**src/rtl/fetch_unit.sv**
```systemverilog
// Instruction fetch unit: program counter, single-outstanding memory read and instruction register.
// Optional FETCH_TIMEOUT_EN adds a 16-cycle read watchdog and a sticky fetch_fault output.

// state  | meaning
// S_IDLE | no read outstanding; accepts do_fetch and applies do_next directly
// S_WAIT | read outstanding; mem_req/mem_addr held until mem_ack, do_next deferred
module fetch_unit #(
    parameter int ADDR_WIDTH     = 8,
    parameter int INSTR_WIDTH    = 16,
    parameter int OPCODE_SIZE    = 4,
    parameter int ALU_OPCODE_MAX = 7,
    parameter logic [OPCODE_SIZE-1:0] HALT_OPCODE = 4'hF
) (
    input  logic                   clock,
    input  logic                   reset_n,
    input  logic                   do_fetch,
    input  logic                   do_next,
    input  logic                   do_reset,
    input  logic                   do_halt,
    input  logic                   branch_taken,
    input  logic [ADDR_WIDTH-1:0]  branch_target,
    output logic                   mem_req,
    output logic [ADDR_WIDTH-1:0]  mem_addr,
    input  logic                   mem_ack,
    input  logic [INSTR_WIDTH-1:0] mem_rdata,
    output logic [INSTR_WIDTH-1:0] instr,
    output logic [OPCODE_SIZE-1:0] opcode,
    output logic                   is_alu_operation,
    output logic                   instr_valid,
    output logic [ADDR_WIDTH-1:0]  pc,
    output logic                   fetch_stall
`ifdef FETCH_TIMEOUT_EN
    ,
    output logic                   fetch_fault
`endif
);

    typedef enum logic {S_IDLE, S_WAIT} state_t;

    localparam logic [OPCODE_SIZE-1:0] ALU_MAX = OPCODE_SIZE'(ALU_OPCODE_MAX);

    state_t                state, state_nxt;
    logic                  pending;
    logic [ADDR_WIDTH-1:0] pending_pc;
    logic [ADDR_WIDTH-1:0] next_pc;
    logic                  start_fetch;
    logic                  timeout;

`ifdef FETCH_TIMEOUT_EN
    logic [3:0] tmo_cnt;
    assign timeout = (state == S_WAIT) && !mem_ack && (tmo_cnt == 4'd0);
`else
    assign timeout = 1'b0;
`endif

    assign next_pc     = branch_taken ? branch_target : pc + ADDR_WIDTH'(1);
    assign start_fetch = (state == S_IDLE) && do_fetch && !do_halt;

    always_ff @(posedge clock or negedge reset_n) begin
        if (!reset_n) state <= S_IDLE;
        else          state <= state_nxt;
    end

    always_comb begin
        state_nxt = state;
        if (do_reset) begin
            state_nxt = S_IDLE;
        end else begin
            case (state)
                S_IDLE: if (start_fetch) state_nxt = S_WAIT;
                S_WAIT: if (mem_ack || timeout) state_nxt = S_IDLE;
                default: state_nxt = S_IDLE;
            endcase
        end
    end

    always_comb begin
        opcode           = instr[INSTR_WIDTH-1 -: OPCODE_SIZE];
        is_alu_operation = instr_valid && (opcode <= ALU_MAX);
        fetch_stall      = (state == S_WAIT);
    end

    always_ff @(posedge clock or negedge reset_n) begin
        if (!reset_n) begin
            pc          <= '0;
            instr       <= '0;
            instr_valid <= 1'b0;
            mem_req     <= 1'b0;
            mem_addr    <= '0;
            pending     <= 1'b0;
            pending_pc  <= '0;
        end else if (do_reset) begin
            pc          <= '0;
            instr       <= '0;
            instr_valid <= 1'b0;
            mem_req     <= 1'b0;
            pending     <= 1'b0;
        end else if (state == S_IDLE) begin
            if (start_fetch) begin
                mem_req  <= 1'b1;
                mem_addr <= pc;
            end
            if (do_next) begin
                pc          <= next_pc;
                instr_valid <= 1'b0;
            end
        end else if (mem_ack) begin
            // The fetched word is loaded first; a deferred or coincident advance then invalidates it.
            instr   <= mem_rdata;
            mem_req <= 1'b0;
            pending <= 1'b0;
            if (pending) begin
                pc          <= pending_pc;
                instr_valid <= 1'b0;
            end else if (do_next) begin
                pc          <= next_pc;
                instr_valid <= 1'b0;
            end else begin
                instr_valid <= 1'b1;
            end
        end else if (timeout) begin
            // A deferred advance is dropped so the injected halt word stays visible as valid.
            mem_req     <= 1'b0;
            instr       <= {HALT_OPCODE, {(INSTR_WIDTH-OPCODE_SIZE){1'b0}}};
            instr_valid <= 1'b1;
            pending     <= 1'b0;
        end else if (do_next && !pending) begin
            pending    <= 1'b1;
            pending_pc <= next_pc;
        end
    end

`ifdef FETCH_TIMEOUT_EN
    always_ff @(posedge clock or negedge reset_n) begin
        if (!reset_n) begin
            tmo_cnt     <= 4'd0;
            fetch_fault <= 1'b0;
        end else if (do_reset) begin
            tmo_cnt     <= 4'd0;
            fetch_fault <= 1'b0;
        end else begin
            if (start_fetch)
                tmo_cnt <= 4'hF;
            else if (state == S_WAIT && !mem_ack && tmo_cnt != 4'd0)
                tmo_cnt <= tmo_cnt - 4'd1;
            if (timeout)
                fetch_fault <= 1'b1;
        end
    end
`endif

endmodule

```
**config.mk**
```make
export PLATFORM = ihp-sg13g2
export DESIGN_NAME = fetch_unit
export DESIGN_NICKNAME = d
export VERILOG_FILES = /design/src/rtl/fetch_unit.sv
export SDC_FILE = /design/constraint.sdc
export NUM_CORES = 1
export LEC_CHECK = 0
export BUFFER_PORTS_ARGS = -buffer_cell sg13g2_buf_2
export CAP_MARGIN = 25
export CORE_ASPECT_RATIO = 2
export CORE_MARGIN = 20
export CORE_UTILIZATION = 45
export CTS_BUF_LIST = sg13g2_buf_4 sg13g2_buf_8
export DETAILED_ROUTE_END_ITERATION = 8
export PLACE_DENSITY_LB_ADDON = 0.1
export SLEW_MARGIN = 25
export SYNTH_ARGS = -nofsm -noshare
export SYNTH_HDL_FRONTEND = slang
export SYNTH_SLANG_ARGS = --single-unit
```
**constraint.sdc**
```tcl
create_clock -name clock -period 1.3 [get_ports clock]
set_input_delay 0.26 -clock clock [delete_from_list [all_inputs] [get_ports clock]]
set_output_delay 0.26 -clock clock [all_outputs]
set_load 0.01 [all_outputs]
```
**ihp-sg13g2_excerpts/config.mk**
```make
# Excerpt of ihp-sg13g2/config.mk
# The design's config.mk overrides what is set with ?=.
export DONT_USE_CELLS += \
sg13g2_lgcp_1 \
sg13g2_sighold \
sg13g2_slgcp_1 \
sg13g2_dfrbp_2
export IO_PLACER_V ?= Metal2
export IO_PLACER_H ?= Metal3
export CORE_MARGIN ?= 17.5
export PLACE_DENSITY ?= 0.65
export MIN_ROUTING_LAYER    ?= Metal2
export MAX_ROUTING_LAYER    ?= Metal5
```
**ihp-sg13g2_excerpts/tech.lef**
```lef
# Excerpt of ihp-sg13g2/lef/sg13g2_tech.lef
LAYER Metal2
  TYPE ROUTING ;
  DIRECTION VERTICAL ;
  PITCH 0.48 ;
  WIDTH 0.20 ;
END Metal2
LAYER Metal3
  TYPE ROUTING ;
  DIRECTION HORIZONTAL ;
  PITCH 0.42 ;
  WIDTH 0.20 ;
END Metal3
LAYER Metal4
  TYPE ROUTING ;
  DIRECTION VERTICAL ;
  PITCH 0.48 ;
  WIDTH 0.20 ;
END Metal4
LAYER Metal5
  TYPE ROUTING ;
  DIRECTION HORIZONTAL ;
  PITCH 0.42 ;
  WIDTH 0.20 ;
END Metal5
# Excerpt of ihp-sg13g2/lef/sg13g2_stdcell.lef
SITE CoreSite
  CLASS CORE ;
  SIZE 0.48 BY 3.78 ;
END CoreSite
```
**ihp-sg13g2_excerpts/setRC.tcl**
```tcl
# Excerpt of ihp-sg13g2/setRC.tcl
# Resistance in kohm and capacitance in pF, per um of wire. Final timing uses extracted values instead.
set_layer_rc -layer Metal2 -resistance 2.53519E-03 -capacitance 1.69121E-04
set_layer_rc -layer Metal3 -resistance 1.54329E-03 -capacitance 1.82832E-04
set_layer_rc -layer Metal4 -resistance 6.31424E-04 -capacitance 1.66454E-04
set_layer_rc -layer Metal5 -resistance 6.84051E-04 -capacitance 8.57431E-05
set_wire_rc -signal -resistance 2.07259E-03 -capacitance 1.73072E-04
set_wire_rc -clock -resistance 2.48603E-03 -capacitance 1.44812E-04
```
**ihp-sg13g2_excerpts/cells.lib**
```liberty
/* An excerpt, not the whole library; the values are those that the flow read. Cells: for some kinds
   of gate, the type with the most total area after synthesis of run 1. Some cells of the worst
   setup path after synthesis of run 1 are included. Some of that path's arcs have their delay
   table, in full. Where several tables fit an arc's edges, the slowest sets its delay; tables that
   set no delay on this path are left out. Everything else is left out. */
/* ihp-sg13g2/lib/sg13g2_stdcell_typ_1p20V_25C.lib */
library (sg13g2_stdcell_typ_1p20V_25C) {
  delay_model : table_lookup;
  capacitive_load_unit (1,pf);
  leakage_power_unit : "1pW";
  time_unit : "1ns";
  voltage_unit : "1V";
  nom_temperature : 25;
  nom_voltage : 1.2;
  operating_conditions (sg13g2_stdcell_typ_1p20V_25C) {
    process : 1;
    temperature : 25;
    voltage : 1.2;
  }
  lu_table_template (TIMING_DELAY_7x7ds1) {
    variable_1 : input_net_transition;
    variable_2 : total_output_net_capacitance;
  }
  cell (sg13g2_a22oi_1) {
    area : 10.8486;
    cell_leakage_power : 138.865;
    pin (Y) {
      direction : "output";
      function : "!((A1*A2)+(B1*B2))";
      max_capacitance : 0.3;
    }
    pin (A1) {
      direction : "input";
      capacitance : 0.00310361;
      rise_capacitance : 0.00308057;
      fall_capacitance : 0.00312665;
    }
    pin (A2) {
      direction : "input";
      capacitance : 0.00309569;
      rise_capacitance : 0.00314706;
      fall_capacitance : 0.00304433;
    }
    pin (B1) {
      direction : "input";
      capacitance : 0.00303787;
      rise_capacitance : 0.00317505;
      fall_capacitance : 0.0029007;
    }
    pin (B2) {
      direction : "input";
      capacitance : 0.00301539;
      rise_capacitance : 0.00307879;
      fall_capacitance : 0.002952;
    }
  }
  cell (sg13g2_buf_8) {
    area : 23.5872;
    pin (X) {
      direction : "output";
      function : "A";
      max_capacitance : 2.4;
      timing () {
        related_pin : "A";
        timing_sense : positive_unate;
        timing_type : combinational;
        cell_fall (TIMING_DELAY_7x7ds1) {
          index_1 ("0.0186, 0.0966, 0.174, 0.3294, 0.6408, 1.263, 2.5074");
          index_2 ("0.001, 0.1872, 0.312, 0.5184, 0.864, 1.44, 2.4");
          values ( \
            "0.0630408, 0.128584, 0.164302, 0.222447, 0.319423, 0.480942, 0.749679", \
            "0.100198, 0.166951, 0.202729, 0.260967, 0.357986, 0.519298, 0.787991", \
            "0.124937, 0.193854, 0.229647, 0.287936, 0.384826, 0.546217, 0.814808", \
            "0.160674, 0.234479, 0.270332, 0.328381, 0.425315, 0.58644, 0.855168", \
            "0.209615, 0.292884, 0.329405, 0.386781, 0.483137, 0.643491, 0.912004", \
            "0.270826, 0.368124, 0.405768, 0.465241, 0.5607, 0.720198, 0.98756", \
            "0.347584, 0.465706, 0.509064, 0.569767, 0.666411, 0.82741, 1.09411" \
          );
        }
      }
    }
    pin (A) {
      direction : "input";
      capacitance : 0.00856578;
      rise_capacitance : 0.00870885;
      fall_capacitance : 0.00842272;
    }
  }
  cell (sg13g2_dfrbpq_1) {
    area : 48.9888;
    cell_leakage_power : 510.516;
    pin (Q) {
      direction : "output";
      function : "IQ";
      max_capacitance : 0.3;
    }
    pin (CLK) {
      direction : "input";
      capacitance : 0.00276968;
      rise_capacitance : 0.00296935;
      fall_capacitance : 0.00253673;
    }
    pin (D) {
      direction : "input";
      capacitance : 0.00141962;
      rise_capacitance : 0.00140953;
      fall_capacitance : 0.00142972;
    }
    pin (RESET_B) {
      direction : "input";
      capacitance : 0.00508666;
      rise_capacitance : 0.00509659;
      fall_capacitance : 0.00507838;
    }
    ff (IQ,IQN) {
      clear : "RESET_B'";
      clocked_on : "CLK";
      next_state : "D";
    }
  }
  cell (sg13g2_mux2_1) {
    area : 18.144;
    cell_leakage_power : 246.339;
    pin (X) {
      direction : "output";
      function : "(!S*A0)+(S*A1)";
      max_capacitance : 0.3;
      timing () {
        related_pin : "S";
        timing_sense : negative_unate;
        timing_type : combinational;
        when : "(A0 * !A1)";
        cell_fall (TIMING_DELAY_7x7ds1) {
          index_1 ("0.0186, 0.0966, 0.174, 0.3294, 0.6408, 1.263, 2.5074");
          index_2 ("0.001, 0.0234, 0.039, 0.0648, 0.108, 0.18, 0.3");
          values ( \
            "0.138607, 0.204684, 0.240811, 0.299048, 0.395457, 0.555442, 0.821987", \
            "0.171992, 0.237997, 0.274246, 0.332492, 0.428918, 0.58914, 0.855724", \
            "0.193266, 0.259153, 0.295551, 0.353757, 0.450214, 0.610351, 0.876965", \
            "0.223782, 0.289763, 0.326061, 0.384371, 0.480781, 0.640974, 0.90745", \
            "0.268417, 0.334422, 0.370815, 0.429111, 0.525507, 0.685743, 0.952196", \
            "0.330238, 0.396961, 0.433315, 0.491585, 0.588106, 0.748273, 1.01484", \
            "0.412935, 0.481315, 0.517845, 0.576458, 0.672935, 0.833431, 1.0999" \
          );
        }
      }
    }
    pin (A0) {
      direction : "input";
      capacitance : 0.00278055;
      rise_capacitance : 0.00282301;
      fall_capacitance : 0.00273808;
    }
    pin (A1) {
      direction : "input";
      capacitance : 0.00288461;
      rise_capacitance : 0.0029269;
      fall_capacitance : 0.00284232;
    }
    pin (S) {
      direction : "input";
      capacitance : 0.00505031;
      rise_capacitance : 0.00509659;
      fall_capacitance : 0.00500403;
    }
  }
  cell (sg13g2_o21ai_1) {
    area : 9.072;
    cell_leakage_power : 126.64;
    pin (Y) {
      direction : "output";
      function : "!((A1+A2)*B1)";
      max_capacitance : 0.3;
    }
    pin (A1) {
      direction : "input";
      capacitance : 0.00337155;
      rise_capacitance : 0.00346418;
      fall_capacitance : 0.00327892;
    }
    pin (A2) {
      direction : "input";
      capacitance : 0.0033406;
      rise_capacitance : 0.00352754;
      fall_capacitance : 0.00315366;
    }
    pin (B1) {
      direction : "input";
      capacitance : 0.00320963;
      rise_capacitance : 0.00329962;
      fall_capacitance : 0.00311964;
    }
  }
}
```
# [After elaboration in Yosys (flattened, before gate mapping)]
# Cells that the tools add are included.
[totals] ff_bits=44 latch_bits=0 mem_bits_rw=0 mem_bits_ro=0 in_bits=32 output_inout_bits=40 wordCells=58 memories=0
[classes] n_addsub=1 mul=0 div=0 n_lt_le_gt_ge=1 n_eq_ne=1 shifts=0 n_mux=27 bitwise=3 n_reduce_logical=17
[ops] cell="2-to-1 mux 16 bit" count=3
[ops] cell="2-to-1 mux 8 bit" count=6
[ops] cell="2-to-1 mux 1 bit" count=17
[ops] cell="nonzero test 3 bit" count=3
[ops] cell="adder 8 x 1 -> 8 bit, second input constant" count=1
[ops] cell="AND reduction 2 bit" count=4
[ops] cell="less-or-equal comparator 4 x 3 -> 1 bit, second input constant" count=1
[ops] cell="logical AND 1 bit" count=4
[ops] cell="AND reduction 4 bit" count=1
[ops] cell="nonzero test 2 bit" count=2
[ops] cell="!= test 3 bit, second input constant" count=1
[ops] cell="inverter 1 bit" count=3
[ops] cell="AND reduction 3 bit" count=1
[ops] cell="zero test 1 bit" count=2
[ops] cell="one-hot mux 1 bit (2 select lines)" count=1

# [Longest topological paths before layout]
# Gate-level depths: netlist of run 1.
[depth] depth_word=7 mapped_depth=6 depth_no_buf=4

# [Worst setup path before layout of run 1]
# No wires, ideal clock.
[synth_path] path_type="input to register" from="in mem_ack" to="reg pending_pc[1]" setup_ps=122 arrival_ps=862 required_ps=1178 setup_slack_ps=316 cell_stages=5 n_path_buf=2 cell_sequence="nand2b_2 buf_8 nor4_2 buf_8 mux2_1"
[synth_via] elab_chain_len=2
[synth_lines] item="start, declared" line_no="24" source="input logic mem_ack,"
[synth_lines] item="inverter 1 bit (no line)"
[synth_lines] item="AND reduction 4 bit (no line)"
[synth_lines] item="end signal, assigned" line_no="129" source="pending_pc <= next_pc;"
[synth_lines] item="end, declared" line_no="44" source="logic [ADDR_WIDTH-1:0] pending_pc;"
# No other way between the ends.
# A chain may end at the register's enable or synchronous reset.

# [Worst setup path after layout of run 1]
[layout_path] from="reg state (netlist: fetch_stall)" to="reg pc[3]"
[layout_via] elab_chain_len=2 elab_cells_between_ends=3 cone_classes="eq/ne (1); mux (2)"
[layout_lines] item="start, declared" line_no="42" source="state_t state, state_nxt;"
[layout_lines] item="start signal, assigned" line_no="61" source="else state <= state_nxt;"
[layout_lines] item="2-to-1 mux 8 bit" line_no="98" source="end else if (state == S_IDLE) begin"
[layout_lines] item="2-to-1 mux 8 bit" line_no="92" source="end else if (do_reset) begin"
[layout_lines] item="end signal, assigned" line_no="104" source="pc <= next_pc;"
[layout_lines] item="end signal, assigned" line_no="113" source="pc <= pending_pc;"
[layout_lines] item="end signal, assigned" line_no="116" source="pc <= next_pc;"
[layout_lines] item="end, declared" line_no="30" source="output logic [ADDR_WIDTH-1:0] pc,"
# Parallel ways exist; a longest one is shown, timed or not.

# [Use of the excerpt's cells after synthesis of run 1]
[synth_cells_by_type] cell="dfrbpq_1" count=44 area_um2=2155.5
[synth_cells_by_type] cell="a22oi_1" count=18 area_um2=195.3
[synth_cells_by_type] cell="o21ai_1" count=21 area_um2=190.5
[synth_cells_by_type] cell="mux2_1" count=9 area_um2=163.3
[synth_cells_by_type] cell="buf_8" count=4 area_um2=94.3
[synth_cells_by_type] cell="types not in the excerpt (30)" count=142 area_um2=1391.6
[synth_cells_by_type] cell="total" count=238 area_um2=4190.6

# [Slew, load and delay along the worst setup path after synthesis of run 1]
# No wires, ideal clock.
[synth_path_start] path_type="input to register" input_arrival_ns=0.2600
[synth_arcs] cell="nand2b_2" pins="A_N->Y" edges="fall->fall" in_slew_ns=0.0000 load_cap_pF=0.0084 arc_delay_ns=0.0920
[synth_arcs] cell="buf_8" pins="A->X" edges="fall->fall" in_slew_ns=0.0533 load_cap_pF=0.0267 arc_delay_ns=0.0887
[synth_arcs] cell="nor4_2" pins="D->Y" edges="fall->rise" in_slew_ns=0.0267 load_cap_pF=0.0139 arc_delay_ns=0.1430
[synth_arcs] cell="buf_8" pins="A->X" edges="rise->rise" in_slew_ns=0.1784 load_cap_pF=0.0305 arc_delay_ns=0.1313
[synth_arcs] cell="mux2_1" pins="S->X" edges="rise->fall" in_slew_ns=0.0359 load_cap_pF=0.0014 arc_delay_ns=0.1473
[synth_capture] arrival_ns=0.8623 required_ns=1.1780 setup_slack_ns=0.3158

==> results of run 1 <==
-- state kept, by name, indices dropped and copies added (netlist names) --
name	cells
pending_pc	8
mem_req	1
fetch_stall	1
pc	8
pending	1
instr_valid	1
mem_addr	8
instr	16
-- tightest hold or removal path, delay by kind of cell --
family / cells / cell delay [ns]
compound gates: 1 / 0.06
buf+inv: 2 / 0.09
-- cells in the mapped netlist (all sizes together), types with 7 or more instances --
library cell	count	area (sq um)
a221oi	7	102
a22oi	18	195
and3	7	88.9
buf	20	261
dfrbpq	44	2160
inv	25	136
mux2	10	183
nand2	16	116
nand2b	8	78.0
nor2b	8	72.6
o21ai	21	191
-- cell type report --
class                   count  share of cell area [%]
clock buffers               9                    2.62
clock inverters             4                   0.437
inverters                  25                    2.73
multi-input cells         149                    32.8
flip-flops and latches     44                    43.2
repair buffers            105                    18.2
-- cell families after synthesis --
kind of cell / after synthesis / synth area share [%]
AOI/OAI and AO/OA: 53 / 13.4
xor gates and xnor gates: 4 / 1.39
buffers and inverters: 45 / 9.48
DFF: 44 / 51.4
muxes: 10 / 4.37
and+or+nand+nor: 82 / 19.9
-- stage by stage --
stage | cells | hold slack [ns] | setup slack (ns) | util, % | area, sq um
2_1_floorplan | 238 | 0.265 | 0.316 | - | 4190
3_3_place_gp | 323 | 0.284 | 0.101 | 54.0 | 4840
3_5_place_dp | 323 | 0.286 | 0.0947 | 54.0 | 4840
4_1_cts | 336 | 0.194 | 0.149 | 55.7 | 4990
5_1_grt | 336 | 0.196 | 0.0220 | 55.7 | 4990
6_report | 336 | 0.208 | 0.146 | 55.7 | 4990
-- where the power goes --
group | switching (mW) | internal (mW) | total [mW]
combinational | 0.164 | 0.167 | 0.331
sequential | 0.0540 | 1.99 | 2.04
clock | 0.297 | 0.264 | 0.561
total | 0.515 | 2.42 | 2.93
-- final timing paths --
check / cells after the start / endpoint / slack, ns / from
min: 3 / instr[1]$_DFFE_PN0P_ / 0.21 / mem_rdata[1]
min in group asynchronous: 1 / pc[4]$_DFFE_PN0P_ / 0.28 / reset_n
max in group asynchronous: 3 / mem_addr[0]$_DFFE_PN0P_ / 0.62 / reset_n
max reg2reg: 6 / pc[3]$_DFFE_PN0P_ / 0.15 / fetch_stall$_DFF_PN0_
min reg2reg: 2 / pending_pc[7]$_DFFE_PN0P_ / 0.30 / pending_pc[7]$_DFFE_PN0P_
max: 6 / pc[3]$_DFFE_PN0P_ / 0.15 / fetch_stall$_DFF_PN0_
-- routing by layer --
metal   part of all wire (%)  wire [um]  track usage [%]
Metal5                     0          0                0
Metal4                   3.0        280                0
Metal3                    38       3640             9.32
Metal2                    59       5530             20.6
==> out/qor.yml, run 1 <==
status: "completed"
wl_per_cell_um: 28.1
area_delta_synth_final_pct: 19.0
route.detailed.drc: 0
drv_slew: 0
netlist_area_sq_um: 4190
diodes: 0
path_buf_inv: 2
ioPinCount: 72
place_hpwl_um: 7860
die_h_um: 176
p_leak_nw: 269
track_usage_pct: 7.07
grt_pass1_wl_um: 14300
grt-ovfl-total: 0
p_total_mw: 2.93
ys.flop_type: "dfrbpq_1"
cpPeakStageDelay_ns: 0.30
cts_tree: "built"
final_common_cell: "buf_2"
regArea_sq_um: 2160
nets: 366
vias_per_cell: 6.13
crit_chain: "buf_2, and2_1, buf_1, o21ai_1, a22oi_1, o21ai_1"
holdBufCountCts: 0
endpoint_kind: "flip-flop"
synth_cells: 238
die_area_sq_um: 19100
dr.pass1.iters: 4
rsz0062_at_grt: "no"
cts_resized: 0
layout_common_cells: "buf_2 (79), dfrbpq_1 (44), inv_1 (29)"
core_sq_um: 8950
crit_type: "reg -> reg"
slew_headroom_pct: 90.8
clkTransAtPathRegs_ns: 0.05
skew_ns: 0.00603
drt-total-wl_um: 9450
clock.fmax_mhz: 866
multi_input_area_sq_um: 1640
yosysWarnings: 1
syn_nets: 270
layout-drive-gt1-share_pct: 28.6
start_util_pct: 46.8
grt_start_max_net_pins: 9
slowest_stage: "dfrbpq_1"
drv_cap: 0
ys_seq_area_share_pct: 51.4
hold_viol_final: 0
die_x_um: 108
crit_family: "buffers and inverters"
fin_crit_ns: 1.15
finalSetupTns_ns: 0
cts_max_path_buffers: 2
gp_congestion: 0.549
worst_ep_arrival_time_ns: 1.26
fin_crit_sh_pct: 88.8
critPathRequiredTime_ns: 1.41
vdd_drop_max_mv: 5.03
first_global_vias: 1967
numCtsBuffers: 9
via_count: 2061
setup_viol: 0
cts_root_buffer: "buf_4"
synth_cell_types: 35
avgSynthCellArea_sq_um: 17.6
insertion_delay_ns: 0.23
htree_levels: 3
num_tap_cells: 0
drtIter0Drc: 138
critPathMaxFanout: 8
worst_pin_slew_ns: 0.232
crit_top_cell: "o21ai_1"
start_kind: "flip-flop"
rows: 35
drv_fanout: 0
cellPowerDensity_nw_per_um2: 588
ant_nets: 0
clkSinkCount: 44
port_buffers: 71
antenna_found_initial: 0
cts_setup_buffers: 0
ys_ff_latch: 44
hp-class: "in -> reg"
fillers: 527
(Power assumes the default switching activity.)
==> run 2: changes to the inputs <==
Settings changed: PLACE_DENSITY set to 0.71, PLACE_DENSITY_LB_ADDON 0.1 to not set.
==> out/qor.yml, run 2 (synthesis results as in run 1) <==
status: "completed"
dp_slack_ns: 0.139
antenna_found_initial: 0
via_count: 2166
power_frac_clock_pct: 19.1
critPathMaxFanout: 8
cts_setup_buffers: 0
holdBufCountCts: 0
dp_cells: 326
ioPinCount: 72
nets: 369
sw_frac_of_total_pct: 17.7
largest_reg_flops: 16
whs_ns: 0.208
fin_crit_ns: 1.14
grt_start_max_net_pins: 9
layout-drive-gt1-share_pct: 27.7
diodes: 0
metal3_length_um: 3990
start_util_pct: 46.8
worst_ep_arrival_time_ns: 1.23
drtIter0Drc: 187
share_seq_of_total_power_pct: 69.5
ant_nets: 0
rsz0062_at_grt: "no"
vdd_drop_max_mv: 6.27
route.detailed.drc: 0
wl_per_cell_um: 29.3
drv_slew: 0
largest-register: "instr"
final.setup.worst_slack_ns: 0.155
endpoint_kind: "flip-flop"
slew_headroom_pct: 90.9
die_h_um: 176
port_buffers: 71
cellPowerDensity_nw_per_um2: 587
slowest_stage: "dfrbpq_1"
crit_chain: "buf_1, and2_1, buf_1, and2_1, a22oi_1, o21ai_1"
fin_util_pct: 55.9
dr.pass1.iters: 4
r2r_slack_ns: 0.16
drv_cap: 0
clkSinkCount: 44
hold_viol_final: 0
die_x_um: 108
critPathRequiredTime_ns: 1.38
core_sq_um: 8950
track_usage_pct: 7.47
drv_fanout: 0
p_leak_nw: 270
drt-total-wl_um: 9930
p_comb_share_pct: 11.4
place_hpwl_um: 8210
clkTransAtPathRegs_ns: 0.04
area_delta_synth_final_pct: 19.4
start_kind: "flip-flop"
rows: 35
first_global_vias: 2121
fin_crit_sh_pct: 88.1
vias_per_cell: 6.39
numCtsBuffers: 9
cts_tree: "built"
die_area_sq_um: 19100
layout_common_cells: "buf_2 (77), dfrbpq_1 (44), buf_1 (31)"
stdcell_area_sq_um: 5010
finalSetupTns_ns: 0
num_tap_cells: 0
placed_area_sq_um: 4850
clock.fmax_mhz: 874
crit_family: "buffers and inverters"
cpPeakStageDelay_ns: 0.24
cts_root_buffer: "buf_4"
internal_power_mw: 2.42
grt_pass1_wl_um: 15000
path_buf_inv: 2
skew_ns: 0.00531
hp-class: "in -> reg"
cts_resized: 0
worst_pin_slew_ns: 0.229
cts_max_path_buffers: 2
final_common_cell: "buf_2"
power_switching_uw: 519
p_total_mw: 2.94
routedLengthmetal2_um: 5390
wl_metal4_um: 546
gp_congestion: 0.553
grt-ovfl-total: 0
setup_viol: 0
insertion_delay_ns: 0.23
htree_levels: 3
crit_type: "reg -> reg"
stdcell_count: 339
## run 2: changes by cell type in the layout (fill, tap and decap cells not counted), sizes merged
cell / previous run / this run
buf: 114 / 117
## run 2: metal layers
metal	part of all wire [%]	GRT usage [%]	vias up
Metal2	54	21.8	1010
Metal5	0.010	0	-
Metal3	40	9.88	82
Metal4	5.5	0	2
Metal1	-	-	1072
## run 2: tightest hold or removal path, stage by stage
cell     delay (ns)
buf_2          0.06
a22oi_1        0.06
inv_1          0.03
## run 2: area by class of cell
cell class	count	area, sq um
repair buffers	108	924
inverters	25	136
fillers	513	3950
clock inverters	4	21.8
clock buffers	9	131
multi-input cells	149	1640
flip-flops and latches	44	2160
## run 2: power groups by stage
stage	Combinational (mW)	Sequential, mW	Clock, mW
floorplan	0.178	2.06	0
global placement	0.332	2.07	0
detailed placement	0.338	2.07	0
CTS	0.339	2.04	0.575
global route	0.366	2.05	0.627
finish	0.335	2.04	0.560
## run 2: path summary, 6_finish.rpt
check | depth (start not counted) | from | to
max reg2reg | 6 | fetch_stall$_DFF_PN0_ | pc[3]$_DFFE_PN0P_
min | 3 | mem_rdata[15] | instr[15]$_DFFE_PN0P_
min reg2reg | 2 | pending_pc[4]$_DFFE_PN0P_ | pending_pc[4]$_DFFE_PN0P_
max in group asynchronous | 3 | reset_n | instr[6]$_DFFE_PN0P_
max | 6 | fetch_stall$_DFF_PN0_ | pc[3]$_DFFE_PN0P_
min in group asynchronous | 1 | reset_n | instr[11]$_DFFE_PN0P_
==> run 3: changes to the inputs <==
--- a/config.mk
+++ b/config.mk
@@ -14,2 +14,3 @@
 export DETAILED_ROUTE_END_ITERATION = 8
+export GPL_ROUTABILITY_DRIVEN = 0
 export PLACE_DENSITY = 0.71
==> constraint.sdc (replaced) <==
create_clock -name clock -period 1.3 [get_ports clock]
set_input_delay 0 -clock clock [delete_from_list [all_inputs] [get_ports clock]]
set_output_delay 0 -clock clock [all_outputs]
set_load 0.01 [all_outputs]
==> out/qor.yml, run 3 (synthesis results as in run 1) <==
finalSetupTns_ns: 0
highest_layer: "Metal5"
slew_headroom_pct: 85.4
first_global_vias: 2146
r2r-end: "pc[7]$_DFFE_PN0P_"
multi_input_area_sq_um: 1640
clock.fmax_mhz: 882
vdd_drop_max_mv: 3.81
cellPowerDensity_nw_per_um2: 568
rows: 35
worst_pin_slew_ns: 0.366
wl_per_cell_um: 28.9
grt_start_max_net_pins: 9
die_h_um: 176
place_hpwl_um: 7900
setup_viol: 0
crit_type: "reg -> reg"
nets: 377
worstReg2RegStart: "fetch_stall$_DFF_PN0_"
track_usage_pct: 7.57
status: "completed"
skew_ns: 0.00739
cts_resized: 0
endpoint_kind: "flip-flop"
grt-ovfl-total: 0
fin_crit_ns: 1.13
r2r_slack_ns: 0.17
cts_root_buffer: "buf_4"
num_tap_cells: 0
start_kind: "flip-flop"
routedLengthmetal2_um: 5420
die_x_um: 108
htree_levels: 3
diodes: 0
critPathMaxFanout: 8
start_util_pct: 46.8
regArea_sq_um: 2160
final.setup.worst_slack_ns: 0.166
clkSinkCount: 44
core_sq_um: 8950
metal3_length_um: 4040
p_comb_share_pct: 12.0
p_leak_nw: 263
hp-class: "in -> async"
power_frac_clock_pct: 19.0
ioPinCount: 72
port_buffers: 71
largest_reg_flops: 16
ant_nets: 0
rsz0062_at_grt: "no"
layout_common_cells: "buf_2 (74), dfrbpq_1 (44), inv_1 (29)"
whs_ns: 0.00970
numCtsBuffers: 9
rr_worst_depth: 5
drv_cap: 0
dp_slack_ns: 0.181
sw_frac_of_total_pct: 17.7
clkTransAtPathRegs_ns: 0.05
hold_viol_final: 0
insertion_delay_ns: 0.23
antenna_found_initial: 0
internal_power_mw: 2.44
vias_per_cell: 6.37
route.detailed.drc: 0
dr.pass1.iters: 4
worst_ep_arrival_time_ns: 1.25
share_seq_of_total_power_pct: 69.0
drt-total-wl_um: 10000
grt_pass1_wl_um: 15500
critPathRequiredTime_ns: 1.42
drtIter0Drc: 165
area_delta_synth_final_pct: 24.8
largest-register: "instr"
drv_fanout: 0
fillers: 488
fin_crit_sh_pct: 87.2
cts_max_path_buffers: 2
wl_metal4_um: 539
die_area_sq_um: 19100
final_common_cell: "buf_2"
layout-drive-gt1-share_pct: 26.5
via_count: 2211
cts_tree: "built"
drv_slew: 0
power_switching_uw: 527
## run 3: changes by cell type in the layout (fill, tap and decap cells not counted), sizes merged
cell,previous run,this run
buf,117,108
dlygate4sd3,0,17
## run 3: repair_timing
item                                   CTS  global route
endpoints found under the hold margin   17             0
hold buffers                            17             0
setup buffers                            0             0
## run 3: worst max-delay path, cell delays in order (launching register included)
cell      delay [ns]
dfrbpq_1        0.25
buf_1           0.22
and2_1          0.20
nand2_1         0.10
a221oi_1        0.14
or3_1           0.12
## run 3: layout make-up
class / count / area share, %
inverters: 25 / 2.60
repair buffers: 116 / 21.9
clock inverters: 4 / 0.416
multi-input cells: 149 / 31.3
clock buffers: 9 / 2.50
flip-flops and latches: 44 / 41.2
## run 3: per-stage QoR
stage,total power [mW],instance area (sq um),std cells,util (%)
after floorplan,2.24,4190,238,-
after global placement,2.39,4800,317,53.6
after detailed placement,2.40,4800,317,53.6
after CTS,2.98,5230,347,58.4
after global routing,3.08,5230,347,58.4
final,2.97,5230,347,58.4
## run 3: worst max-delay path by stage
stage	start	to	slack, ns	depth (start not counted)
final	fetch_stall$_DFF_PN0_	pc[7]$_DFFE_PN0P_	0.17	5
after global routing	fetch_stall$_DFF_PN0_	pc[7]$_DFFE_PN0P_	0.06	5
after CTS	fetch_stall$_DFF_PN0_	pc[7]$_DFFE_PN0P_	0.17	5
after floorplan	fetch_stall$_DFF_PN0_	mem_addr[0]$_DFFE_PN0P_	0.36	4
after global placement	fetch_stall$_DFF_PN0_	pc[7]$_DFFE_PN0P_	0.22	5
after detailed placement	fetch_stall$_DFF_PN0_	pc[7]$_DFFE_PN0P_	0.18	5
## run 3: power groups by stage
stage	Combinational, mW	Sequential (mW)	Clock [mW]
final	0.357	2.05	0.564
after global routing	0.390	2.06	0.627
after CTS	0.358	2.05	0.571
after detailed placement	0.326	2.07	0
after global placement	0.321	2.07	0
after floorplan	0.178	2.06	0
## run 3: metal layers
layer	up-vias	GRT usage, %
Metal1	1085	-
Metal2	1028	21.7
Metal3	94	10.2
Metal4	4	0.103
Metal5	-	0
